This run uses the ASAP7 PDK with modified .lib files. The gates' delay, capacitance and power values were changed, so the results differ from those of the original ASAP7. The other PDK files (.lef, .gds, wire RC) are unchanged.

**config.mk**
```make
export PLATFORM = asap7
export DESIGN_NAME = eight_to_three_serial_encoder
export DESIGN_NICKNAME = d
export VERILOG_FILES = /design/src/rtl/eight_to_three_serial_encoder.sv
export SDC_FILE = /design/constraint.sdc
export NUM_CORES = 1
export LEC_CHECK = 0
export ABC_AREA = 1
export ABC_CLOCK_PERIOD_IN_PS = 510
export BUFFER_PORTS_ARGS = -buffer_cell BUFx2_ASAP7_75t_R
export CAP_MARGIN = 15
export CELL_PAD_IN_SITES_DETAIL_PLACEMENT = 2
export CELL_PAD_IN_SITES_GLOBAL_PLACEMENT = 2
export CORE_MARGIN = 0.5
export CORE_UTILIZATION = 34
export CORNER = TC
export DETAILED_ROUTE_END_ITERATION = 10
export GPL_ROUTABILITY_DRIVEN = 0
export GPL_TIMING_DRIVEN = 0
export PLACE_DENSITY_LB_ADDON = 0.1
export SLEW_MARGIN = 20
export SYNTH_ARGS = -nofsm -noshare
export SYNTH_HDL_FRONTEND = slang
export SYNTH_SLANG_ARGS = --single-unit
export TC_NLDM_LIB_FILES = /design/modified/asap7sc7p5t_AO_RVT_TT_nldm_211120.lib /design/modified/asap7sc7p5t_INVBUF_RVT_TT_nldm_220122.lib /design/modified/asap7sc7p5t_OA_RVT_TT_nldm_211120.lib /design/modified/asap7sc7p5t_SIMPLE_RVT_TT_nldm_211120.lib /design/modified/asap7sc7p5t_SEQ_RVT_TT_nldm_220123.lib
export TNS_END_PERCENT = 10
```
**constraint.sdc**
```tcl
# times in ps, capacitances in fF
create_clock -name clk -period 510 [get_ports clk]
set_input_delay 25.5 -clock clk [delete_from_list [all_inputs] [get_ports clk]]
set_output_delay 25.5 -clock clk [all_outputs]
set_load 2 [all_outputs]
```
**src/rtl/eight_to_three_serial_encoder.sv**
```systemverilog
// Serial 8-to-3 encoder: accepts one multi-hot vector and emits the index of each set bit,
// one per output handshake, lowest-first or highest-first depending on HIGH_FIRST.
module eight_to_three_serial_encoder #(
  parameter bit HIGH_FIRST = 1'b0
) (
  input  logic       clk,
  input  logic       reset,
  input  logic       in_valid,
  output logic       in_ready,
  input  logic [7:0] in_vec,
  output logic       out_valid,
  input  logic       out_ready,
  output logic [2:0] out_code,
  output logic       out_last,
  output logic [3:0] remaining,
  output logic       zero_err
);

  typedef enum logic [0:0] {StIdle, StEmit} state_e;

  state_e     state_q, state_d;
  logic [7:0] pending_q, pending_d;
  logic [3:0] remaining_q, remaining_d;
  logic       zero_err_q, zero_err_d;

  function automatic logic [3:0] popcount8(input logic [7:0] v);
    logic [3:0] c;
    c = '0;
    for (int i = 0; i < 8; i++) begin
      c = c + {3'b000, v[i]};
    end
    return c;
  endfunction

  // Priority pick: the last matching write in the loop wins.
  always_comb begin
    out_code = '0;
    if (HIGH_FIRST) begin
      for (int i = 0; i < 8; i++) begin
        if (pending_q[i]) out_code = 3'(i);
      end
    end else begin
      for (int i = 7; i >= 0; i--) begin
        if (pending_q[i]) out_code = 3'(i);
      end
    end
  end

  assign in_ready  = (state_q == StIdle);
  assign out_valid = (state_q == StEmit);
  assign out_last  = out_valid && (remaining_q == 4'd1);
  assign remaining = remaining_q;
  assign zero_err  = zero_err_q;

  always_comb begin
    state_d     = state_q;
    pending_d   = pending_q;
    remaining_d = remaining_q;
    zero_err_d  = 1'b0;
    unique case (state_q)
      StIdle: begin
        if (in_valid) begin
          if (in_vec != 8'h00) begin
            pending_d   = in_vec;
            remaining_d = popcount8(in_vec);
            state_d     = StEmit;
          end else begin
            zero_err_d = 1'b1;
          end
        end
      end
      StEmit: begin
        if (out_ready) begin
          pending_d   = pending_q & ~(8'b0000_0001 << out_code);
          remaining_d = remaining_q - 4'd1;
          if (out_last) state_d = StIdle;
        end
      end
      default: state_d = StIdle;
    endcase
  end

  always_ff @(posedge clk) begin
    if (reset) begin
      state_q     <= StIdle;
      pending_q   <= '0;
      remaining_q <= '0;
      zero_err_q  <= 1'b0;
    end else begin
      state_q     <= state_d;
      pending_q   <= pending_d;
      remaining_q <= remaining_d;
      zero_err_q  <= zero_err_d;
    end
  end

endmodule

```
**asap7_excerpts/config.mk**
```make
# Some lines of asap7/config.mk
# A value set with ?= is a default, which the design's own settings replace.
export DONT_USE_CELLS          = *x1p*_ASAP7* *xp*_ASAP7*
export DONT_USE_CELLS          += SDF* ICG*
export IO_PLACER_H             ?= M4
export IO_PLACER_V             ?= M5
export PLACE_DENSITY ?= 0.60
export MIN_ROUTING_LAYER       ?= M2
export MIN_CLK_ROUTING_LAYER   ?= M4
export MAX_ROUTING_LAYER       ?= M7
```
**asap7_excerpts/tech.lef**
```lef
# Some lines of asap7/lef/asap7_tech_1x_201209.lef
LAYER M2
  TYPE ROUTING ;
  DIRECTION HORIZONTAL ;
  WIDTH 0.018 ;
  PITCH 0.045 0.036 ;
END M2
LAYER M3
  TYPE ROUTING ;
  DIRECTION VERTICAL ;
  PITCH 0.036 ;
  WIDTH 0.018 ;
END M3
LAYER M4
  TYPE ROUTING ;
  DIRECTION HORIZONTAL ;
  PITCH 0.048 ;
  WIDTH 0.024 ;
END M4
LAYER M5
  TYPE ROUTING ;
  DIRECTION VERTICAL ;
  PITCH 0.048 ;
  WIDTH 0.024 ;
END M5
LAYER M6
  TYPE ROUTING ;
  DIRECTION HORIZONTAL ;
  PITCH 0.064 ;
  WIDTH 0.032 ;
END M6
LAYER M7
  TYPE ROUTING ;
  DIRECTION VERTICAL ;
  PITCH 0.064 ;
  WIDTH 0.032 ;
  TYPE ROUTING ;
  DIRECTION VERTICAL ;
END M7
# Some lines of asap7/lef/asap7sc7p5t_28_R_1x_220121a.lef
SITE asap7sc7p5t
  CLASS CORE ;
  SIZE 0.054 BY 0.270 ;
END asap7sc7p5t
```
**asap7_excerpts/setRC.tcl**
```tcl
# Some lines of asap7/setRC.tcl
# Resistance in kohm and capacitance in fF, per um of wire. Final timing uses extracted values instead.
set_layer_rc -layer M2 -resistance 4.62311E-02 -capacitance 1.84542E-01
set_layer_rc -layer M3 -resistance 3.63251E-02 -capacitance 1.53955E-01
set_layer_rc -layer M4 -resistance 2.03083E-02 -capacitance 1.89434E-01
set_layer_rc -layer M5 -resistance 1.93005E-02 -capacitance 1.71593E-01
set_layer_rc -layer M6 -resistance 1.18619E-02 -capacitance 1.76146E-01
set_layer_rc -layer M7 -resistance 1.25311E-02 -capacitance 1.47030E-01
set_wire_rc -signal -resistance 3.23151E-02 -capacitance 1.73323E-01
set_wire_rc -clock -resistance 5.13971E-02 -capacitance 1.44549E-01
```
**asap7_excerpts/modified/cells.lib**
```liberty
/* modified .lib: these are not the original PDK's values */
/* Excerpt of the modified library that the flow read. It holds, for a selection of cell families,
   the type with the most instances after synthesis of the first run. It also covers part of the
   worst setup path after layout of the first run. Delay tables are given for some arcs of that
   path, cut to the rows and columns near its slews and loads. Where several tables fit an arc's
   edges, the slowest sets its delay; tables that set no delay on this path are left out. Further
   tables are examples, with their first few index points only. All files have the units and
   conditions of the first. Other cells, attributes and tables are omitted. */
/* /design/modified/asap7sc7p5t_AO_RVT_TT_nldm_211120.lib (modified) */
library (asap7sc7p5t_AO_RVT_TT_nldm_211120) {
  delay_model : table_lookup;
  capacitive_load_unit (1,ff);
  leakage_power_unit : "1pW";
  time_unit : "1ps";
  voltage_unit : "1V";
  nom_voltage : 0.7;
  lu_table_template (delay_template_7x7_x1) {
    variable_1 : input_net_transition;
    variable_2 : total_output_net_capacitance;
  }
  cell (AOI21x1_ASAP7_75t_R) {
    area : 0.11664;
    leakage_power () {
      value : 237.413;
    }
    pin (Y) {
      direction : output;
      function : "(!A1 * !B) + (!A2 * !B)";
      max_capacitance : 23.04;
      timing () {
        related_pin : "B";
        timing_sense : negative_unate;
        timing_type : combinational;
        when : "(A1 * !A2)";
        cell_rise (delay_template_7x7_x1) {
          index_1 ("10, 20, 40");
          index_2 ("0.72, 1.44, 2.88");
          values ( \
            "15.633, 19.5513, 27.1477", \
            "19.7912, 23.8377, 31.347", \
            "25.4961, 30.9788, 40.0156" \
          );
        }
      }
    }
    pin (A1) {
      direction : input;
      capacitance : 1.07914;
      rise_capacitance : 1.06587;
      fall_capacitance : 1.07914;
    }
    pin (A2) {
      direction : input;
      capacitance : 0.93439;
      rise_capacitance : 0.93439;
      fall_capacitance : 0.933591;
    }
    pin (B) {
      direction : input;
      capacitance : 1.10034;
      rise_capacitance : 1.10034;
      fall_capacitance : 1.09843;
    }
  }
}
/* /design/modified/asap7sc7p5t_INVBUF_RVT_TT_nldm_220122.lib (modified) */
library (asap7sc7p5t_INVBUF_RVT_TT_nldm_211120) {
  lu_table_template (delay_template_7x7_x1) {
    variable_1 : input_net_transition;
    variable_2 : total_output_net_capacitance;
  }
  power_lut_template (power_template_7x7_x1) {
    variable_1 : input_transition_time;
    variable_2 : total_output_net_capacitance;
  }
  cell (BUFx12f_ASAP7_75t_R) {
    area : 0.26244;
    leakage_power () {
      value : 1686.2;
    }
    pin (Y) {
      direction : output;
      function : "A";
      max_capacitance : 368.64;
    }
    pin (A) {
      direction : input;
      capacitance : 2.31945;
      rise_capacitance : 2.31945;
      fall_capacitance : 2.318;
    }
  }
  cell (BUFx2_ASAP7_75t_R) {
    area : 0.0729;
    pin (Y) {
      direction : output;
      function : "A";
      max_capacitance : 92.16;
      timing () {
        related_pin : "A";
        timing_sense : positive_unate;
        timing_type : combinational;
        cell_rise (delay_template_7x7_x1) {
          index_1 ("5, 10");
          index_2 ("1.44, 2.88, 5.76");
          values ( \
            "21.0811, 25.2085, 32.646", \
            "23.294, 27.3347, 34.9085" \
          );
        }
      }
    }
    pin (A) {
      direction : input;
      capacitance : 0.528936;
      rise_capacitance : 0.528936;
      fall_capacitance : 0.528888;
    }
  }
  cell (INVx1_ASAP7_75t_R) {
    area : 0.04374;
    leakage_power () {
      value : 108.968;
    }
    pin (Y) {
      direction : output;
      function : "!A";
      max_capacitance : 46.08;
      timing () {
        related_pin : "A";
        timing_sense : negative_unate;
        timing_type : combinational;
        cell_rise (delay_template_7x7_x1) {
          index_1 ("20, 40, 80");
          index_2 ("0.72, 1.44");
          values ( \
            "10.0861, 13.2837", \
            "13.6502, 18.0078", \
            "18.3429, 24.4673" \
          );
        }
      }
      internal_power () {
        related_pin : "A";
        rise_power (power_template_7x7_x1) {
          index_1 ("5, 10, 20");
          index_2 ("0.72, 1.44");
          values ( \
            "0.179932, 0.18464", \
            "0.172031, 0.176472", \
            "0.16926, 0.172068" \
          );
        }
      }
    }
    pin (A) {
      direction : input;
      capacitance : 0.502142;
      rise_capacitance : 0.502142;
      fall_capacitance : 0.501914;
    }
  }
}
/* /design/modified/asap7sc7p5t_OA_RVT_TT_nldm_211120.lib (modified) */
library (asap7sc7p5t_OA_RVT_TT_nldm_211120) {
  lu_table_template (delay_template_7x7_x1) {
    variable_1 : input_net_transition;
    variable_2 : total_output_net_capacitance;
  }
  cell (OA21x2_ASAP7_75t_R) {
    area : 0.10206;
    pin (Y) {
      direction : output;
      function : "(A1 * B) + (A2 * B)";
      max_capacitance : 92.16;
      timing () {
        related_pin : "A1";
        timing_sense : positive_unate;
        timing_type : combinational;
        cell_rise (delay_template_7x7_x1) {
          index_1 ("20, 40, 80");
          index_2 ("1.44, 2.88, 5.76");
          values ( \
            "29.7307, 33.8931, 41.2379", \
            "36.1338, 40.3863, 47.7112", \
            "44.9556, 49.3224, 56.7235" \
          );
        }
      }
    }
    pin (A1) {
      direction : input;
      capacitance : 0.560231;
      rise_capacitance : 0.552616;
      fall_capacitance : 0.560231;
    }
    pin (A2) {
      direction : input;
      capacitance : 0.59074;
      rise_capacitance : 0.589763;
      fall_capacitance : 0.59074;
    }
    pin (B) {
      direction : input;
      capacitance : 0.578381;
      rise_capacitance : 0.578381;
      fall_capacitance : 0.570762;
    }
  }
  cell (OAI21x1_ASAP7_75t_R) {
    area : 0.11664;
    leakage_power () {
      value : 333.402;
    }
    pin (Y) {
      direction : output;
      function : "(!A1 * !A2) + (!B)";
      max_capacitance : 46.08;
    }
    pin (A1) {
      direction : input;
      capacitance : 1.12352;
      rise_capacitance : 1.12352;
      fall_capacitance : 1.10802;
    }
    pin (A2) {
      direction : input;
      capacitance : 0.962022;
      rise_capacitance : 0.962022;
      fall_capacitance : 0.961946;
    }
    pin (B) {
      direction : input;
      capacitance : 1.2632;
      rise_capacitance : 1.26104;
      fall_capacitance : 1.2632;
    }
  }
}
/* /design/modified/asap7sc7p5t_SIMPLE_RVT_TT_nldm_211120.lib (modified) */
library (asap7sc7p5t_SIMPLE_RVT_TT_nldm_211120) {
  lu_table_template (delay_template_7x7_x1) {
    variable_1 : input_net_transition;
    variable_2 : total_output_net_capacitance;
  }
  power_lut_template (power_template_7x7_x1) {
    variable_1 : input_transition_time;
    variable_2 : total_output_net_capacitance;
  }
  cell (AND3x1_ASAP7_75t_R) {
    area : 0.08748;
    leakage_power () {
      value : 219.657;
    }
    pin (Y) {
      direction : output;
      function : "(A * B * C)";
      max_capacitance : 46.08;
      timing () {
        related_pin : "A";
        timing_sense : positive_unate;
        timing_type : combinational;
        cell_rise (delay_template_7x7_x1) {
          index_1 ("10, 20");
          index_2 ("0.72, 1.44, 2.88, 5.76");
          values ( \
            "20.8791, 24.3258, 30.0807, 40.7376", \
            "23.4586, 26.8062, 32.6178, 43.2528" \
          );
        }
      }
    }
    pin (A) {
      direction : input;
      capacitance : 0.60155;
      rise_capacitance : 0.600884;
      fall_capacitance : 0.60155;
    }
    pin (B) {
      direction : input;
      capacitance : 0.564075;
      rise_capacitance : 0.564075;
      fall_capacitance : 0.551923;
    }
    pin (C) {
      direction : input;
      capacitance : 0.563336;
      rise_capacitance : 0.563336;
      fall_capacitance : 0.550063;
    }
  }
  cell (FAx1_ASAP7_75t_R) {
    area : 0.20412;
    leakage_power () {
      value : 471.06;
    }
    pin (CON) {
      direction : output;
      function : "(!A * !B) + (!A * !CI) + (!B * !CI)";
      max_capacitance : 46.08;
      timing () {
        related_pin : "A";
        timing_sense : negative_unate;
        timing_type : combinational;
        when : "(B * !CI)";
        cell_rise (delay_template_7x7_x1) {
          index_1 ("10, 20, 40");
          index_2 ("0.72, 1.44, 2.88, 5.76");
          values ( \
            "22.7315, 28.9457, 41.1744, 65.5863", \
            "25.8591, 32.0655, 44.3429, 68.7782", \
            "31.4445, 37.8987, 50.2413, 74.6442" \
          );
        }
      }
    }
    pin (SN) {
      direction : output;
      function : "(A * B * !CI) + (A * !B * CI) + (!A * B * CI) + (!A * !B * !CI)";
      max_capacitance : 46.08;
    }
    pin (A) {
      direction : input;
      capacitance : 2.0462;
      rise_capacitance : 2.04208;
      fall_capacitance : 2.0462;
    }
    pin (B) {
      direction : input;
      capacitance : 2.23632;
      rise_capacitance : 2.23536;
      fall_capacitance : 2.23632;
    }
    pin (CI) {
      direction : input;
      capacitance : 1.6738;
      rise_capacitance : 1.67138;
      fall_capacitance : 1.6738;
    }
  }
  cell (NOR2x1_ASAP7_75t_R) {
    area : 0.08748;
    leakage_power () {
      value : 118.991;
    }
    pin (Y) {
      direction : output;
      function : "(!A * !B)";
      max_capacitance : 46.08;
      timing () {
        related_pin : "A";
        timing_sense : negative_unate;
        timing_type : combinational;
        cell_rise (delay_template_7x7_x1) {
          index_1 ("5, 10, 20");
          index_2 ("0.72, 1.44, 2.88");
          values ( \
            "8.54645, 11.13, 16.2197", \
            "9.93105, 12.535, 17.6512", \
            "12.1294, 15.0269, 20.1705" \
          );
        }
      }
      internal_power () {
        related_pin : "B";
        rise_power (power_template_7x7_x1) {
          index_1 ("5, 10, 20");
          index_2 ("0.72, 1.44");
          values ( \
            "0.19615, 0.199994", \
            "0.189931, 0.195846", \
            "0.185661, 0.188813" \
          );
        }
      }
    }
    pin (A) {
      direction : input;
      capacitance : 0.811102;
      rise_capacitance : 0.780632;
      fall_capacitance : 0.811102;
    }
    pin (B) {
      direction : input;
      capacitance : 0.823916;
      rise_capacitance : 0.823916;
      fall_capacitance : 0.821915;
    }
  }
  cell (OR3x1_ASAP7_75t_R) {
    area : 0.08748;
    leakage_power () {
      value : 191.646;
    }
    pin (Y) {
      direction : output;
      function : "(A) + (B) + (C)";
      max_capacitance : 46.08;
      timing () {
        related_pin : "A";
        timing_sense : positive_unate;
        timing_type : combinational;
        cell_rise (delay_template_7x7_x1) {
          index_1 ("5, 10");
          index_2 ("0.72, 1.44, 2.88");
          values ( \
            "12.7725, 15.7104, 21.2935", \
            "14.3812, 17.3135, 22.9054" \
          );
        }
      }
    }
    pin (A) {
      direction : input;
      capacitance : 0.644745;
      rise_capacitance : 0.644745;
      fall_capacitance : 0.642459;
    }
    pin (B) {
      direction : input;
      capacitance : 0.602838;
      rise_capacitance : 0.5905;
      fall_capacitance : 0.602838;
    }
    pin (C) {
      direction : input;
      capacitance : 0.603149;
      rise_capacitance : 0.589661;
      fall_capacitance : 0.603149;
    }
  }
  cell (XNOR2x2_ASAP7_75t_R) {
    area : 0.16038;
    leakage_power () {
      value : 340.613;
    }
    pin (Y) {
      direction : output;
      function : "(A * B) + (!A * !B)";
      max_capacitance : 92.16;
      timing () {
        related_pin : "A";
        timing_sense : positive_unate;
        timing_type : combinational;
        when : "B";
        cell_rise (delay_template_7x7_x1) {
          index_1 ("5, 10, 20");
          index_2 ("1.44, 2.88");
          values ( \
            "29.7177, 34.733", \
            "31.2845, 36.2992", \
            "34.3354, 39.3334" \
          );
        }
      }
    }
    pin (A) {
      direction : input;
      capacitance : 0.778124;
      rise_capacitance : 0.774714;
      fall_capacitance : 0.778124;
    }
    pin (B) {
      direction : input;
      capacitance : 0.752278;
      rise_capacitance : 0.752278;
      fall_capacitance : 0.668616;
    }
  }
}
/* /design/modified/asap7sc7p5t_SEQ_RVT_TT_nldm_220123.lib (modified) */
library (asap7sc7p5t_SEQ_RVT_TT_nldm_220123) {
  lu_table_template (delay_template_7x7) {
    variable_1 : input_net_transition;
    variable_2 : total_output_net_capacitance;
  }
  power_lut_template (passive_power_template_7x1) {
    variable_1 : input_transition_time;
  }
  cell (DFFHQNx1_ASAP7_75t_R) {
    area : 0.2916;
    leakage_power () {
      value : 317.037;
    }
    pin (QN) {
      direction : output;
      function : "IQN";
      max_capacitance : 46.08;
      timing () {
        related_pin : "CLK";
        timing_sense : non_unate;
        timing_type : rising_edge;
        cell_rise (delay_template_7x7) {
          index_1 ("5, 10");
          index_2 ("0.72, 1.44, 2.88");
          values ( \
            "68.453, 75.5674, 87.1546", \
            "70.9725, 78.095, 89.6846" \
          );
        }
      }
    }
    pin (CLK) {
      direction : input;
      capacitance : 0.441504;
      rise_capacitance : 0.441254;
      fall_capacitance : 0.441504;
      internal_power () {
        when : "(!D * !QN)";
        fall_power (passive_power_template_7x1) {
          index_1 ("5, 10");
          values ( \
            "0.636959, 0.63315" \
          );
        }
      }
    }
    pin (D) {
      direction : input;
      capacitance : 0.519704;
      rise_capacitance : 0.519704;
      fall_capacitance : 0.516807;
    }
    ff (IQN,IQNN) {
      clocked_on : "CLK";
      next_state : "!D";
    }
  }
}
```
(results with the modified .lib)
# Word-level counts from Yosys, hierarchy flattened
# Index checks and enable logic that the tools add are counted.
# classes
mux	22
reduce_logical	4
n_eq_ne	4
bitwise_logic	4
n_shift	1
n_addsub	8
# ops
operator	n
2-to-1 mux 3 bit	8
2-to-1 mux 8 bit	3
adder 4 x 1 -> 4 bit	4
case mux 8 bit (2 select lines)	1
2-to-1 mux 4 bit	3
AND 8 bit	1
NOT 8 bit	1
case mux 4 bit (2 select lines)	1
nonzero test 8 bit	1
left shift 1 x 3 -> 8 bit, first input constant	1
2-to-1 mux 1 bit	5
adder 3 x 1 -> 4 bit	1
== test 4 x 1 -> 1 bit, second input constant	1
inequality test 2 bit, second input constant	2
subtractor 4 x 1 -> 4 bit, second input constant	1
adder 2 x 1 -> 3 bit	1
AND reduction 3 bit	1
OR reduction 3 bit	1
adder 1 x 1 -> 2 bit	1
inequality test 2 x 1 -> 1 bit, second input constant	1
NOT 1 bit	2
case mux 1 bit (2 select lines)	1
logical AND 1 bit	1
# word_totals
ff_bits	14
word_cells	47
output_inout_bits	11
in_bits	12

# Logic depth before layout (Yosys ltp)
# Gate-level depths: netlist of the first run.
# depth
word_depth	13
mapped_depth	13
mapped_depth_nobuf	13

# Worst setup path after synthesis of the first run
# Ideal clock, no wire load.
# synth_timing
path_kind	input-to-reg
start	in in_vec[1]
end	reg remaining_q[3], in the netlist remaining[3]
required_time_ps	479.4
slack_ps	98.4
path_stages	13
t_arrival_ps	381.0
cell_sequence	INVx1 FAx1 FAx1 INVx1 FAx1 INVx1 FAx1 INVx1 AND3x1 AND3x1 OA21x2 OAI21x1 AOI21x1
# synth_via
elab_chain_len	10
word_cells_on_any_way	13
classes_between	add/sub: 7; eq/ne: 1; mux: 3; reduce/logical: 2
# synth_rtl
item	line	text
start: declaration	10	input logic [7:0] in_vec,
adder 1 x 1 -> 2 bit	30	c = c + {3'b000, v[i]};
adder 2 x 1 -> 3 bit	30	
adder 3 x 1 -> 4 bit	30	
adder 4 x 1 -> 4 bit (4 in a row)	30	
2-to-1 mux 4 bit	63	if (in_vec != 8'h00) begin
2-to-1 mux 4 bit	62	if (in_valid) begin
case mux 4 bit (2 select lines)	60	unique case (state_q)
end signal: assignment	92	remaining_q <= remaining_d;
end: declaration	23	logic [3:0] remaining_q, remaining_d;
# Several ways; a longest one is shown, not always the timed one. The select of a mux whose other input is x is not followed.
# A chain may end at the register's enable or synchronous reset.

# Worst setup path in the final report of the first run
# layout_timing
start	in in_vec[0]
end	reg remaining_q[3], in the netlist remaining[3]
# The elaborated chain is that of the path after synthesis.

# Use of the excerpt's cells after synthesis of the first run
# synth_cells_by_type
cell	n	total_area_um2
NOR2x1	33	2.887
INVx1	33	1.443
DFFHQNx1	14	4.082
AND3x1	11	0.962
AOI21x1	9	1.050
OAI21x1	7	0.816
OA21x2	6	0.612
FAx1	4	0.816
BUFx12f	1	0.262
XNOR2x2	1	0.160
OR3x1	1	0.087
types not in the excerpt (15)	39	4.199
all cells	159	17.379

# Cell delays on the worst setup path of the routed design of the first run
# Extracted parasitics: loads include the wires, and delays are computed at the effective capacitance, not at the whole load.
# layout_path_start
path_kind	input-to-reg
port_arrival_ps	25.5
# layout_path_arcs
cell	pins	edges	input_wire_delay_ps	input_slew_ps	load_cap_fF	arc_delay_ps
BUFx2	A to Y	rise to rise	0.0	0.1	0.66	16.6
BUFx2	A to Y	rise to rise	0.1	9.0	2.10	24.6
INVx1	A to Y	rise to fall	0.3	16.8	2.08	12.6
FAx1	A to CON	fall to rise	0.1	15.8	2.91	43.2
FAx1	CON to SN	rise to fall	0.0	74.4	1.83	34.8
FAx1	CI to SN	fall to rise	0.1	63.2	0.60	50.2
INVx1	A to Y	rise to fall	0.0	45.3	1.74	17.4
FAx1	CI to CON	fall to rise	0.1	19.8	0.66	24.3
INVx1	A to Y	rise to fall	0.0	37.0	2.15	17.6
FAx1	A to CON	fall to rise	0.2	20.6	1.18	30.0
FAx1	CON to SN	rise to fall	0.0	51.1	0.54	20.0
INVx1	A to Y	fall to rise	0.0	30.2	1.25	14.6
AND3x1	A to Y	rise to rise	0.1	16.6	1.26	25.1
AND3x1	A to Y	rise to rise	0.1	15.8	1.92	27.6
OA21x2	A1 to Y	rise to rise	0.2	21.8	1.04	29.1
OAI21x1	A2 to Y	rise to fall	0.1	12.3	1.25	12.9
AOI21x1	B to Y	fall to rise	0.1	22.3	0.75	20.6
# layout_path_end
t_arrival_ps	448.4
required_time_ps	543.2
slack_ps	94.8

(results with the modified .lib)
==> key figures, run 1 <==
Drt
  • Vias: 1247
  • Iter 0 DRT Violations: 5
  • DR vias/cell: 5.218
  • DRC: 0
  • Routed WL: 351 um
  • Routed len/inst: 1.469 um
  • First drt pass iteration count: 2
  • M3 WL: 168 um
  • Wire length on M4: 13 um
  • Antenna-violating nets left: 0
  • WL M2: 160 um

Clock tree
  • Clock sinks: 14
  • Postcts setup bufs: 0
  • CTS tree: done
  • CTS root buf: BUFx2
  • Total CTS buffers: 3
  • CTS H-tree depth: 1
  • Reg clk slew, reported paths: 30 ps
  • Worst-Skew Late Latency: 52 ps
  • Clock Tree Buf Depth: 2

Placement
  • IO Port Bufs: 21
  • Placed cells: 232
  • Dpl hpwl: 299.9 um

Worst setup path
  • Worst reg2reg startpoint: out_valid$_SDFF_PP0_
  • CP Class: input pin to flip-flop
  • Worst Setup End Kind: flip-flop
  • Critical path cell sequence: BUFx2 -> BUFx2 -> INVx1 -> FAx1 -> FAx1 -> INVx1 -> FAx1 -> INVx1 -> FAx1 -> INVx1 -> AND3x1 -> AND3x1 -> OA21x2 -> OAI21x1 -> AOI21x1
  • Worst path arrival time: 448 ps
  • Cell family contributing the most delay on the critical path: adder cells
  • Critical Path Slowest Stage Cell: FAx1
  • Setup crit start kind: input pin
  • Crit-path max FO: 3
  • Buf/Inv on CP: 6
  • Max incr delay on CP: 78 ps
  • Crit. Startpoint: in_vec[0]
  • Worst endpoint required time: 543 ps

Yosys
  • Post-synthesis cell count: 159
  • Post-synthesis register bit count: 14
  • Seq/Total Area, Yosys: 0.2349
  • Distinct cells, synth: 26
  • Synth Warn #: 1
  • Synthesized area: 17.38 sq um
  • Syn Area/Cell: 0.1093 sq um
  • Mapped Nets: 175

GRT
  • Pin count of the biggest net entering global routing: 11
  • Global-route wire length before repair: 597 um
  • Vias in the first global route: 1348
  • Total GRT Usage: 0.07186
  • GR Overflow Total: 0

Hold path
  • HP Start: in_vec[4]
  • Worst min-delay path class: input pin to flip-flop

STA
  • Max-slew violations: 0
  • Max-slew headroom: 0.7422
  • Max Freq: 2408 MHz
  • Layout Skew: 3.459 ps
  • Unrepaired setup endpoints after global routing: false
  • Tmin final: 415.2 ps
  • Worst-Margin Slew: 82.49 ps
  • Final hold violations: 0
  • Setup TNS Final: 0 ps
  • Crit share post-route: 0.8142
  • Final setup vio count: 0

Finish
  • P&R area growth vs syn: 20.47%
  • Leading cell types in the layout, fill and taps excluded: 33 x INVx1, 33 x NOR2x1, 28 x BUFx2
  • Share of cells above drive strength 1: 0.3422
  • # diodes: 0
  • Nets@finish: 205
  • Layout Cells excl Fill: 239
  • Fin util: 0.4216

Die
  • Die area: 66.41 sq um
  • Row count: 26
  • Total core area: 49.66 sq um
  • Die X: 8.149 um
  • Initial core utilization: 0.3500
  • I/O pin count: 23
  • Die Ht: 8.149 um

Power
  • Total Power: 0.1270 mW
  • Leakage Power: 29.41 nW
  • Peak supply drop: 1058 uV
  • PD cells: 6068 nW/um^2

Status
  • Outcome: completed

Flow run
  • Max Cap Viol: 0
Yosys cell counts:
master,n,area share
AOI21x1,9,0.060
NOR2x1,33,0.17
XNOR2x2,1,0.0092
BUFx6f,1,0.0084
DFFHQNx1,14,0.23
INVx1,33,0.083
AND3x1,11,0.055
FAx1,4,0.047
OR3x1,1,0.0050
OA21x2,6,0.035
INVx2,5,0.017
AND4x1,1,0.0059
AND2x2,9,0.045
AO22x1,1,0.0076
BUFx12f,1,0.015
AND2x4,1,0.0084
AO21x1,4,0.020
BUFx4f,1,0.0067
INVx3,2,0.0084
AND4x2,1,0.0067
AOI211x1,1,0.010
NOR2x2,6,0.050
INVx4,1,0.0050
NOR3x1,4,0.037
OAI21x1,7,0.047
BUFx3,1,0.0050
through the flow:
stage	area, sq um	setup slack (ps)	hold slack (ps)
2_1_floorplan	17.38	98.44	36.07
3_3_place_gp	20.43	47.32	45.63
3_5_place_dp	20.43	40.66	45.69
4_1_cts	20.79	102.2	1.417
5_1_grt	20.94	73.30	0.7221
6_report	20.94	94.77	5.840
area by class of cell:
cell class                 instances  area (sq um)
fill                             363         28.72
timing repair buffer              25         1.823
sequential                        14         4.082
tap                               52         1.516
multi-input combinational        100         10.72
buffer                             4        0.6124
clock buffer                       3        0.2187
inverter                          41         1.968
metal layers:
layer,share of wire,GRT usage
M2,0.46,0.1630
M3,0.48,0.1435
M7,0,0
M6,0,0
M5,0.026,0.01952
M4,0.037,0.02175
worst paths after layout:
kind / to / slack (ps) / cells past startpoint
setup / recovery: remaining[3]$_SDFFE_PP0P_ / 95 / 15
hold / removal: pending_q[4]$_SDFFE_PP0P_ / 6 / 4
setup reg to reg: pending_q[5]$_SDFFE_PP0P_ / 212 / 8
hold reg to reg: remaining[3]$_SDFFE_PP0P_ / 85 / 1
repair_timing:
action,CTS,global route
hold endpoints to repair,7,3
resized for setup,0,0
hold buffers,2,2
setup endpoints to repair,0,0
report_power, final:
part / total, mW / switching [mW] / internal (mW)
combinational: 0.0642 / 0.0307 / 0.0334
clock: 0.0194 / 0.0102 / 0.00924
sequential: 0.0435 / 0.00303 / 0.0404
sequential cells by signal, summed over array words and instances, names as in the netlist:
signal     flops
remaining      4
zero_err       1
out_valid      1
pending_q      8
worst register-to-register path, stage by stage, from the launching register on:
cell      delay (ps)
DFFHQNx1         111
INVx4             26
NOR2x2            19
INVx3              9
NOR2x2            16
NOR2x2            26
BUFx12f           34
NOR3x1            18
OAI21x1           19
cells by family after synthesis:
| logic type | share of synthesized area |
|---|---|
| AND/OR/NAND/NOR | 0.3800 |
| buffers and inverters | 0.1485 |
| AO/OA/AOI/OAI | 0.1804 |
| flip-flops | 0.2349 |
| adder cells (fa/ha/maj) | 0.04698 |
| XOR/XNOR | 0.009228 |
Note: power is estimated with default switching activity, not from simulation.
==> inputs of run 2 (changes only) <==
Settings changed: ABC_CLOCK_PERIOD_IN_PS 510 to 430.
Clock period 510 ps to 430 ps, I/O delays scaled along.
(results with the modified .lib)
==> key figures, run 2 (synthesis results as in run 1) <==
Die
  • Die X: 8.149 um
  • Die Ht: 8.149 um
  • Row count: 26
  • Total core area: 49.66 sq um
  • Die area: 66.41 sq um
  • Initial core utilization: 0.3500
  • I/O pin count: 23

Drt
  • First drt pass iteration count: 2
  • Wire length on M4: 18 um
  • Antenna-violating nets left: 0
  • Routed WL: 351 um
  • DRC: 0
  • Iter 0 DRT Violations: 2
  • Routed len/inst: 1.444 um
  • Vias: 1266
  • WL M2: 154 um
  • DR vias/cell: 5.210
  • M3 WL: 170 um

Clock tree
  • CTS tree: done
  • Worst-Skew Late Latency: 52 ps
  • Reg clk slew, reported paths: 31 ps
  • Clock sinks: 14
  • Postcts setup bufs: 0
  • CTS Hold Bufs: 5
  • Total CTS buffers: 3
  • Clock Tree Buf Depth: 2
  • CTS H-tree depth: 1
  • CTS root buf: BUFx2
  • PostCTS Resize Cnt: 0

Finish
  • Register area: 4.082 sq um
  • Fillcell total: 360
  • Max reg flops: 8
  • Multi-input logic area: 10.72 sq um
  • Share of cells above drive strength 1: 0.3560
  • Leading cell types in the layout, fill and taps excluded: 33 x INVx1, 33 x NOR2x1, 32 x BUFx2
  • Layout Cells excl Fill: 243
  • Final Cell Area: 21.23 sq um
  • Top reg by flops: pending_q
  • # diodes: 0
  • P&R area growth vs syn: 22.15%
  • Nets@finish: 209

STA
  • Tmin final: 399.3 ps
  • Layout Skew: 3.033 ps
  • Final setup vio count: 0
  • Max Freq: 2504 MHz
  • Max-slew violations: 0
  • Worst setup margin: 30.71 ps
  • Unrepaired setup endpoints after global routing: false
  • Crit share post-route: 0.9286
  • Worst-Margin Slew: 82.49 ps
  • Max-slew headroom: 0.7422
  • Final hold violations: 0
  • Setup TNS Final: 0 ps

Placement
  • Placed cells: 232
  • Placed cell areas: 20.43 sq um
  • IO Port Bufs: 21
  • Dpl hpwl: 299.9 um
  • Worst slack, placed: -35.34 ps

GRT
  • Total GRT Usage: 0.07209
  • Pin count of the biggest net entering global routing: 11
  • GR Overflow Total: 0
  • Global-route wire length before repair: 600 um
  • Vias in the first global route: 1358

Worst setup path
  • CP Class: input pin to flip-flop
  • Crit-path max FO: 3
  • Worst endpoint required time: 463 ps
  • Setup crit start kind: input pin
  • Worst path arrival time: 433 ps
  • Worst Setup End Kind: flip-flop

Power
  • Peak supply drop: 1245 uV
  • Power Internal: 0.09908 mW
  • Switch Pwr: 0.05229 mW
  • Net Sw Frac: 0.3454
  • Leakage Power: 30.11 nW
  • Total Power: 0.1514 mW
  • PD cells: 7132 nW/um^2
  • Clk pwr share: 0.153
  • Sequential power share: 0.340
  • Power share of the combinational group: 0.507

Status
  • Outcome: completed

Flow run
  • Max Cap Viol: 0

Hold path
  • Worst min-delay path class: input pin to flip-flop
## run 2: cell types whose count changed in the layout (fill, tap and decap cells not counted)
cell	previous run	this run
BUFx2	28	32
## run 2: layout make-up
type                       count  area share
multi-input combinational    100      0.5048
sequential                    14      0.1923
clock buffer                   3     0.01030
tap                           52     0.07143
inverter                      41     0.09272
buffer                         4     0.02885
timing repair buffer          29     0.09959
## run 2: metrics by stage
stage                     utilization  hold slack (ps)
final                          0.4275            3.909
after global routing           0.4275            1.870
after CTS                      0.4231           0.8471
after detailed placement       0.4113            41.69
after global placement         0.4113            41.63
after floorplan                     -            32.07
## run 2: power by group through the flow
stage	clock, mW	sequential (mW)	combinational, mW
final	0.0231	0.0515	0.0767
after global routing	0.0248	0.0518	0.0809
after CTS	0.0232	0.0516	0.0771
after detailed placement	0	0.0535	0.0759
after global placement	0	0.0533	0.0751
after floorplan	0	0.0531	0.0617
## run 2: final timing paths
check             slack (ps)                         to  cells after the start                      start
hold / removal             4  pending_q[7]$_SDFFE_PP0P_                      4                  in_vec[7]
setup / recovery          31  remaining[3]$_SDFFE_PP0P_                     14                  in_vec[1]
hold reg to reg           85  remaining[3]$_SDFFE_PP0P_                      1  remaining[3]$_SDFFE_PP0P_
setup reg to reg         134  remaining[2]$_SDFFE_PP0P_                      8       out_valid$_SDFF_PP0_
## run 2: worst max-delay path, stage by stage
cell     delay (ps)
BUFx2            24
INVx1            15
FAx1             80
FAx1             51
INVx1            18
FAx1             24
INVx1            18
FAx1             50
INVx1            15
AND3x1           25
AND3x1           28
OA21x2           29
OAI21x1          13
AOI21x1          21
## run 2: layer usage
layer / global-route usage / up-vias / part of all wire
M7: 0 / - / 0
M6: 0 / 0 / 0
M3: 0.1459 / 33 / 0.48
M4: 0.02362 / 12 / 0.051
M5: 0.01952 / 0 / 0.020
M1: - / 538 / -
M2: 0.1597 / 683 / 0.44
==> inputs of run 3 (changes only) <==
Settings changed: BUFFER_PORTS_ARGS -buffer_cell BUFx2_ASAP7_75t_R to unset, CORE_UTILIZATION 34 to 35, DONT_BUFFER_PORTS set to 1, PLACE_DENSITY_LB_ADDON 0.1 to 0.08, TNS_END_PERCENT 10 to 50.
(results with the modified .lib)
==> key figures, run 3 (synthesis results as in run 1) <==
STA
  • Tmin final: 364.6 ps
  • Setup TNS Final: 0 ps
  • Crit share post-route: 0.8478
  • Max-slew violations: 0
  • Final setup vio count: 0
  • Max Freq: 2743 MHz
  • Max-slew headroom: 0.6688
  • Unrepaired setup endpoints after global routing: false
  • Final hold violations: 0
  • Layout Skew: 4.974 ps
  • Worst-Margin Slew: 106.0 ps

Die
  • Row count: 25
  • Die X: 8.046 um
  • Die area: 64.74 sq um
  • Die Ht: 8.046 um
  • Total core area: 47.02 sq um
  • Initial core utilization: 0.3696
  • I/O pin count: 23

Drt
  • DRC: 0
  • WL M2: 152 um
  • Max Used Layer: M5
  • Vias: 1270
  • Routed len/inst: 1.567 um
  • DR vias/cell: 5.336
  • First drt pass iteration count: 3
  • Routed WL: 373 um
  • Wire length on M4: 25 um
  • Iter 0 DRT Violations: 8
  • M3 WL: 185 um
  • Antenna-violating nets left: 0

Clock tree
  • CTS root buf: BUFx2
  • Postcts setup bufs: 0
  • Clock Tree Buf Depth: 2
  • PostCTS Resize Cnt: 0
  • CTS tree: done
  • Total CTS buffers: 3
  • Clock sinks: 14
  • CTS H-tree depth: 1
  • Reg clk slew, reported paths: 34 ps
  • Worst-Skew Late Latency: 55 ps

Finish
  • # diodes: 0
  • Layout Cells excl Fill: 238
  • P&R area growth vs syn: 21.14%
  • Share of cells above drive strength 1: 0.3457
  • Leading cell types in the layout, fill and taps excluded: 33 x INVx1, 33 x NOR2x1, 28 x BUFx2
  • Fillcell total: 340
  • Nets@finish: 205
  • Fin util: 0.4478
  • Top reg by flops: pending_q
  • Max reg flops: 8

Power
  • Peak supply drop: 1190 uV
  • Leakage Power: 30.30 nW
  • PD cells: 7588 nW/um^2
  • Total Power: 0.1598 mW

Placement
  • Dpl hpwl: 289.7 um
  • Placed cells: 209
  • IO Port Bufs: 0

Worst setup path
  • Setup crit start kind: input pin
  • Worst path arrival time: 400 ps
  • Crit-path max FO: 2
  • Worst Setup End Kind: flip-flop
  • CP Class: input pin to flip-flop
  • Worst endpoint required time: 466 ps

Hold path
  • Worst min-delay path class: input pin to flip-flop

Status
  • Outcome: completed

Flow run
  • Max Cap Viol: 0

GRT
  • Total GRT Usage: 0.07616
  • Global-route wire length before repair: 610 um
  • Vias in the first global route: 1376
  • Pin count of the biggest net entering global routing: 11
  • GR Overflow Total: 0
==> run 3: final timing paths <==
path / startpoint / end / slack (ps) / cells after the start
min: in_vec[2] / remaining[2]$_SDFFE_PP0P_ / 3 / 5
max: in_vec[1] / remaining[3]$_SDFFE_PP0P_ / 65 / 13
max reg2reg: out_valid$_SDFF_PP0_ / pending_q[2]$_SDFFE_PP0P_ / 98 / 9
min reg2reg: remaining[3]$_SDFFE_PP0P_ / remaining[3]$_SDFFE_PP0P_ / 85 / 1
==> run 3: area by class of cell <==
class / count / area, sq um / area share
Inverter: 41 / 1.968 / 0.09349
Multi-Input combinational cell: 100 / 10.72 / 0.5090
Tap cell: 50 / 1.458 / 0.06925
Buffer: 4 / 0.6124 / 0.02909
Timing Repair Buffer: 25 / 1.823 / 0.08657
Clock buffer: 4 / 0.3937 / 0.01870
Sequential cell: 14 / 4.082 / 0.1939
==> run 3: power breakdown <==
group	switching (mW)	internal [mW]
clock	0.0128	0.0226
sequential	0.00382	0.0479
combinational	0.0353	0.0373
total	0.0519	0.108
==> run 3: routing by layer <==
layer | vias to the layer above | GRT usage
M1 | 531 | -
M2 | 684 | 0.1569
M3 | 40 | 0.1585
M4 | 15 | 0.02902
M5 | 0 | 0.02316
M6 | 0 | 0
M7 | - | 0
==> run 3: through the flow <==
step / hold WS (ps) / instance area [sq um] / worst slack, ps
CTS: 3.057 / 21.05 / 59.33
finish: 2.648 / 21.05 / 65.44
global route: 5.197 / 21.05 / 46.84
floorplan: 32.07 / 17.38 / 22.44
detailed placement: 33.76 / 18.84 / -4.683
global placement: 34.19 / 18.84 / 2.628
==> run 3: worst max-delay path: stages <==
cell and delay, ps:
INVx1 8, FAx1 80, FAx1 51, INVx1 17, FAx1 24, INVx1 17, FAx1 50, INVx1 15
AND3x1 26, AND3x1 27, OA21x2 29, OAI21x1 13, AOI21x1 20
==> run 3: timing repair <==
action	CTS	global route
hold endpoints to repair	12	0
hold buffers	25	0
endpoints found under the setup margin	0	0
